--- config.mk ---
export PLATFORM = asap7
export DESIGN_NAME = data_mem_responder
export DESIGN_NICKNAME = d
export VERILOG_FILES = /design/src/rtl/data_mem_responder.sv
export SDC_FILE = /design/constraint.sdc
export NUM_CORES = 2
export LEC_CHECK = 0
export BUFFER_PORTS_ARGS = -buffer_cell BUFx2_ASAP7_75t_R
export CAP_MARGIN = 25
export CORE_MARGIN = 1
export CORE_UTILIZATION = 65
export CORNER = WC
export CTS_BUF_LIST = BUFx4_ASAP7_75t_R
export CTS_CLUSTER_SIZE = 40
export DETAILED_ROUTE_END_ITERATION = 6
export PLACE_DENSITY_LB_ADDON = 0.25
export SETUP_SLACK_MARGIN = 30.0
export SYNTH_ARGS = -nofsm -noshare
export SYNTH_HDL_FRONTEND = slang
export SYNTH_SLANG_ARGS = --single-unit
--- constraint.sdc ---
# times in ps, capacitances in fF
create_clock -name clk -period 1090 [get_ports clk]
set_input_delay 163.5 -clock clk [delete_from_list [all_inputs] [get_ports clk]]
set_output_delay 163.5 -clock clk [all_outputs]
set_load 1 [all_outputs]
--- src/rtl/data_mem_responder.sv ---
`timescale 1ns/1ps
`default_nettype none
// ============================================================================
// data_mem_responder : registered, wait-stated word memory behind the core's
// data port. Optional access counters and windows under DATA_MEM_STATS_EN.
// Revision: 1.0
// ============================================================================
module data_mem_responder #(
  parameter logic [31:0] BASE_ADDR   = 32'h0000_0000,
  parameter int          DEPTH       = 64,
  parameter int          WAIT_CYCLES = 2
) (
  input  logic        clk,
  input  logic        reset,
  input  logic        req,
  input  logic        we,
  input  logic [31:0] addr,
  input  logic [31:0] wdata,
  input  logic [3:0]  be,
  output logic [31:0] rdata,
  output logic        ready,
  output logic        err
);

  localparam int          IW        = $clog2(DEPTH);
  localparam logic [32:0] BASE33    = {1'b0, BASE_ADDR};
  localparam logic [32:0] SPAN      = 33'(4 * DEPTH);
  localparam logic [3:0]  WAIT_INIT = 4'(WAIT_CYCLES);

  typedef enum logic [1:0] {
    S_IDLE = 2'd0,
    S_WAIT = 2'd1,
    S_RESP = 2'd2
  } state_t;

  state_t        state, state_nxt;
  logic [3:0]    cnt, cnt_nxt;
  logic          access;

  logic          lat_we;
  logic [31:0]   lat_addr;
  logic [31:0]   lat_wdata;
  logic [3:0]    lat_be;
  logic          resp_err;

  logic          cur_we;
  logic [31:0]   cur_addr;
  logic [31:0]   cur_wdata;
  logic [3:0]    cur_be;

  logic [32:0]   off;
  logic          below;
  logic          in_mem;
  logic          misal;
  logic          acc_err;
  logic [IW-1:0] idx;
  logic [31:0]   read_val;

  logic [31:0]   mem [DEPTH];

  // With zero wait states the access happens on the sampling edge itself,
  // so the live inputs are used while IDLE and the latched copy afterwards.
  assign cur_we    = (state == S_IDLE) ? we    : lat_we;
  assign cur_addr  = (state == S_IDLE) ? addr  : lat_addr;
  assign cur_wdata = (state == S_IDLE) ? wdata : lat_wdata;
  assign cur_be    = (state == S_IDLE) ? be    : lat_be;

  assign off    = {1'b0, cur_addr} - BASE33;
  assign below  = ({1'b0, cur_addr} < BASE33);
  assign in_mem = !below && (off < SPAN);
  assign misal  = (cur_addr[1:0] != 2'b00);
  assign idx    = off[IW+1:2];

`ifdef DATA_MEM_STATS_EN
  logic [31:0] rd_cnt;
  logic [31:0] wr_cnt;
  logic        win_rd;
  logic        win_wr;

  assign win_rd  = !below && (off == SPAN);
  assign win_wr  = !below && (off == (SPAN + 33'd4));
  assign acc_err = misal || !(in_mem || ((win_rd || win_wr) && !cur_we));

  always_comb begin
    read_val = mem[idx];
    if (win_rd) begin
      read_val = rd_cnt;
    end else if (win_wr) begin
      read_val = wr_cnt;
    end
  end

  always_ff @(posedge clk or negedge reset) begin
    if (!reset) begin
      rd_cnt <= 32'd0;
      wr_cnt <= 32'd0;
    end else if (access && !acc_err) begin
      if (cur_we) begin
        if (wr_cnt != 32'hFFFF_FFFF) wr_cnt <= wr_cnt + 32'd1;
      end else if (in_mem) begin
        if (rd_cnt != 32'hFFFF_FFFF) rd_cnt <= rd_cnt + 32'd1;
      end
    end
  end
`else
  assign acc_err  = misal || !in_mem;
  assign read_val = mem[idx];
`endif

  always_comb begin
    state_nxt = state;
    cnt_nxt   = cnt;
    access    = 1'b0;
    case (state)
      S_IDLE: begin
        if (req) begin
          if (WAIT_CYCLES == 0) begin
            state_nxt = S_RESP;
            access    = 1'b1;
          end else begin
            state_nxt = S_WAIT;
            cnt_nxt   = WAIT_INIT;
          end
        end
      end
      S_WAIT: begin
        cnt_nxt = cnt - 4'd1;
        if (cnt == 4'd1) begin
          state_nxt = S_RESP;
          access    = 1'b1;
        end
      end
      S_RESP:  state_nxt = S_IDLE;
      default: state_nxt = S_IDLE;
    endcase
  end

  always_ff @(posedge clk or negedge reset) begin
    if (!reset) begin
      state     <= S_IDLE;
      cnt       <= 4'd0;
      lat_we    <= 1'b0;
      lat_addr  <= 32'd0;
      lat_wdata <= 32'd0;
      lat_be    <= 4'd0;
      rdata     <= 32'd0;
      resp_err  <= 1'b0;
    end else begin
      state <= state_nxt;
      cnt   <= cnt_nxt;
      if (state == S_IDLE && req) begin
        lat_we    <= we;
        lat_addr  <= addr;
        lat_wdata <= wdata;
        lat_be    <= be;
      end
      if (access) begin
        resp_err <= acc_err;
        rdata    <= (acc_err || cur_we) ? 32'd0 : read_val;
      end
    end
  end

  // Array is intentionally not reset; the FSM being forced to IDLE blocks writes.
  always_ff @(posedge clk) begin
    if (access && cur_we && !acc_err) begin
      for (int i = 0; i < 4; i++) begin
        if (cur_be[i]) mem[idx][8*i +: 8] <= cur_wdata[8*i +: 8];
      end
    end
  end

  assign ready = (state == S_RESP);
  assign err   = ready && resp_err;

endmodule
`default_nettype wire

==> impl_summary.md <==
Detailed routing
Summed over all layers, the routed wires come to 33400 microns. The total routed wire length on the M2 layer is 11600 microns. The number of remaining DRC errors is 0.

The via count normalized by instance count is roughly 9. For this run, the detailed router's first-pass iteration total came to 5. The wire length on M4 is 5000 microns.

The vias after detailed routing is 98000. The number of design-rule violations left by the first detailed-router iteration is 2329. The routed design uses 16000 microns of M3 wire. Dividing the detail-routed wire length by the instance count gives 3.11 microns.

The detail route stage leaves a number of antenna-violating nets equal to 0.

Worst setup path
Setup slack on the worst reg-to-reg path comes out at between 150 and 200 ps. The number of cells on the worst reg-to-reg path is 10. The kind of start point of the critical path is a flop. The cell family contributing the most delay on the critical path is simple AND/OR/NAND/NOR gates. At the worst endpoint, the arrival time is 1092 ps. The cell that appears most often on the critical path is AND2x2_ASAP7_75t_R. The maximum cell stage delay along the critical path is approximately 120 ps. The number of buffers and inverters on the critical path is 2.

The critical path start-end classification is reg2reg. Of all nets on the critical path, the largest fanout is 81. The worst register-to-register path ends at rdata[25]$_DFFE_PN0P_. STA puts the critical path data required time at between 1000 and 1500 ps. Traced cell by cell, the critical path runs through BUFx2, AND2x2, OR4x1, AND2x2, BUFx5, OA22x2, OA211x2, AO21x1, AND5x1, OAI22x1. The startpoint of the worst-slack reg-to-reg timing path is state[0]$_DFFE_PN0P_. The nature of the critical path endpoint is a flop.

For this design, the slowest cell found on the critical path is OR4x1_ASAP7_75t_R. The depth of the critical timing path with buffers and inverters included is 10.

Floorplanning
Pin placement for this block handled 106 I/O pins. The die width is 49.1 microns. The die height is 49.1 microns. Row generation in the floorplan step produced 174 rows.

The initial core utilization is 65.3%. The total die area is 0.00241 sq mm. The core region area is 0.00221 sq mm.

Worst hold path
The class of the tightest hold or removal check is in2reg. The worst hold path begins at be[2]. The end point of the worst hold path is lat_be[2]$_DFFE_PN0P_. The worst hold path depth is 5.

GRT
The global-route wire length before repair is a little under 50000 microns. Global routing finished with a remaining overflow of 0. The global-route total usage across every layer is 15.8%. The largest net degree at the start of global routing is 85. The via count of the first global-routing pass is approximately 86000.

Run
The reported max-cap violation count is 0.

CTS
The total CTS buffers is about 380. The maximum clock path buffer count is 4. TritonCTS built the clock tree. The root buffer selected by CTS is BUFx4_ASAP7_75t_R. Clock tree synthesis found a total of 2156 sinks. The H-tree generated during clock tree synthesis spans 5 levels. Buffers added to address setup during post-CTS repair amount to 0. After clock tree synthesis, the clock-pin slew on the worst setup and hold paths is 28 ps. For the worst-skew pair, the clock arrives at the later sink with an insertion delay of between 200 and 250 ps.

For this design, the CTS-stage hold fixing added 205 buffers.

Power and ir drop
The analysis attributes to net switching a power of 2150 uW. Per report_power, the clock group accounts for 23.0% of the total. The leakage power summed over all cells is 20.0 uW. Overall power consumption after layout is estimated at 6050 uW. Power spread over the standard cell area amounts to 4220 mW/mm^2. Across the VDD grid, the largest voltage drop is 0.00285 V.

Combinational cells account for 44.8% of the total power. The switching part of the total power is 35.6%. The internal power contribution is 3870 uW. Of the total power, registers draw 32.3%.

Cells and area
The net count of the finished layout is roughly 10000. The total inserted antenna cells is 0. The final design utilization is ~65%. In the layout the commonest cells are OA21x2_ASAP7_75t_R (2261), NAND2x1_ASAP7_75t_R (2053), DFFHQNx1_ASAP7_75t_R (2048).

The area overhead of the layout relative to synthesis is -0.548%. Once layout is done, the placed cells without fillers occupy 0.00143 sq mm. Leaving out fill and tap cells, the most frequent cell in the layout is OA21x2_ASAP7_75t_R. Fill cells in the final layout number around 11000. The share of layout cells above drive strength 1 is between 30% and 40%.

Timing
The routed design could run at a clock period as short as 900 ps. The headroom to the max-slew limit is between 5 and 6%. Based on the critical path, the design can be clocked at up to 1.11 GHz. The final clock period utilization by the worst path is roughly 83%. For the final database, setup skew stands at 29.2 ps. The final hold slack is approximately 30 ps.

Setup violations remaining at the end of the flow were counted as 0. The number of slew-limit violations in the final report was 0. The total negative slack for setup checks is 0 ps. The count of endpoints failing hold in the final timing report is 0. Setup repair after global routing left no endpoint under its margin. The actual transition at the worst max-transition pin is 302 ps.

Synth
After synthesis, the netlist uses 28 different library cells. The synthesized netlist cell count is 10300. The synthesized design contains 2156 register bits. Of the synthesized area, sequential elements account for roughly 44%. The count of yosys warnings during synthesis is 1. The mapped cell area is 0.00144 sq mm. The mean cell area of the mapped netlist is 0.140 sq um.

Placed design
The last weighted congestion value of the routability-driven placer is 0.582. Once detailed placement completed, the half-perimeter wirelength came to 19300 microns. In this run the cell area measured after placement is 0.00136 sq mm. Port buffering added 105 buffers.

Status
The flow ran to the end, and the final reports show no timing, DRC or antenna violations.
==> power groups by stage <==
| stage | clock network [uW] | logic, uW | registers [uW] |
|---|---|---|---|
| after floorplan | 0 | 2160 | 2000 |
| after global placement | 0 | 2610 | 2010 |
| after detailed placement | 0 | 2610 | 2010 |
| after CTS | 1380 | 2660 | 1950 |
| after global routing | 1450 | 2780 | 1950 |
| final | 1390 | 2710 | 1950 |
==> worst max path at each step <==
stage	from	to	slack [ps]
final	state[0]$_DFFE_PN0P_	rdata[25]$_DFFE_PN0P_	190
after global routing	state[0]$_DFFE_PN0P_	rdata[29]$_DFFE_PN0P_	189
after CTS	state[0]$_DFFE_PN0P_	rdata[19]$_DFFE_PN0P_	216
after detailed placement	addr[9]	mem[48][0]$_DFFE_PP_	211
after global placement	addr[9]	mem[27][5]$_DFFE_PP_	223
after floorplan	addr[9]	mem[13][21]$_DFFE_PP_	421
==> registers in the layout (all words and copies together), names as in the netlist <==
| register | cells |
|---|---|
| mem | 2048 |
| lat_addr | 32 |
| lat_wdata | 32 |
| rdata | 32 |
| cnt | 4 |
| lat_be | 4 |
| state | 2 |
| lat_we | 1 |
| resp_err | 1 |
==> final cells by class <==
cell class              count  area [sq um]  area share [%]
repair buffers            485          39.7            2.76
multi-input cells        6869           677            47.2
clock buffers             565          57.7            4.02
inverters                  45          1.97           0.137
flip-flops and latches   2156           638            44.5
well taps                 436          12.7           0.886
tie cells                 108          4.72           0.329
clock inverters            51          3.11           0.216
==> per-stage QoR <==
step / worst slack, ps / std cells
3_3_place_gp: 223 / 9859
4_1_cts: 216 / 10700
2_1_floorplan: 421 / 10400
6_report: 190 / 10700
3_5_place_dp: 211 / 9859
5_1_grt: 189 / 10700
==> worst register-to-register path, delay by kind of cell (launching register included) <==
family          cells  stage delay (ps)
buf+inv             2              184
compound gates      4              218
flops               1              110
simple gates        4              343
==> cell families after synthesis <==
family,synth area share (%)
AO/OA/AOI/OAI,28.6
AND/OR/NAND/NOR,18.3
other,0.00303
buffers and inverters,8.88
flip-flops,44.2
==> layer usage <==
layer	track usage (%)	share of wire, %	vias up
M2	38.2	35	54300
M1	-	-	35000
M3	31.8	48	7873
M5	2.70	2.4	10
M7	0	0	-
M6	0	0.039	0
M4	4.74	15	826
==> cell usage after synthesis <==
cell type,instances,share of area (%)
NAND3x1_ASAP7_75t_R,1,0.011
OR4x1_ASAP7_75t_R,133,0.94
NOR2x1_ASAP7_75t_R,110,0.67
OA21x2_ASAP7_75t_R,2261,16
BUFx6f_ASAP7_75t_R,509,5.1
TIEHIx1_ASAP7_75t_R,1,0.0030
AO21x1_ASAP7_75t_R,913,5.5
AOI21x1_ASAP7_75t_R,7,0.057
OA22x2_ASAP7_75t_R,493,5.0
OR5x1_ASAP7_75t_R,1,0.0081
BUFx2_ASAP7_75t_R,679,3.4
AND2x2_ASAP7_75t_R,8,0.049
NAND2x2_ASAP7_75t_R,1,0.010
OR2x2_ASAP7_75t_R,11,0.067
OR3x1_ASAP7_75t_R,279,1.7
INVx1_ASAP7_75t_R,45,0.14
OA222x2_ASAP7_75t_R,4,0.049
DFFASRHQNx1_ASAP7_75t_R,108,2.8
OAI22x1_ASAP7_75t_R,34,0.34
AND4x1_ASAP7_75t_R,128,0.91
BUFx3_ASAP7_75t_R,27,0.16
OA211x2_ASAP7_75t_R,198,1.6
AND3x1_ASAP7_75t_R,195,1.2
NOR3x1_ASAP7_75t_R,3,0.033
NAND2x1_ASAP7_75t_R,2053,12
BUFx4f_ASAP7_75t_R,1,0.0081
AND5x1_ASAP7_75t_R,36,0.29
DFFHQNx1_ASAP7_75t_R,2048,41
(Power assumes the default switching activity.)
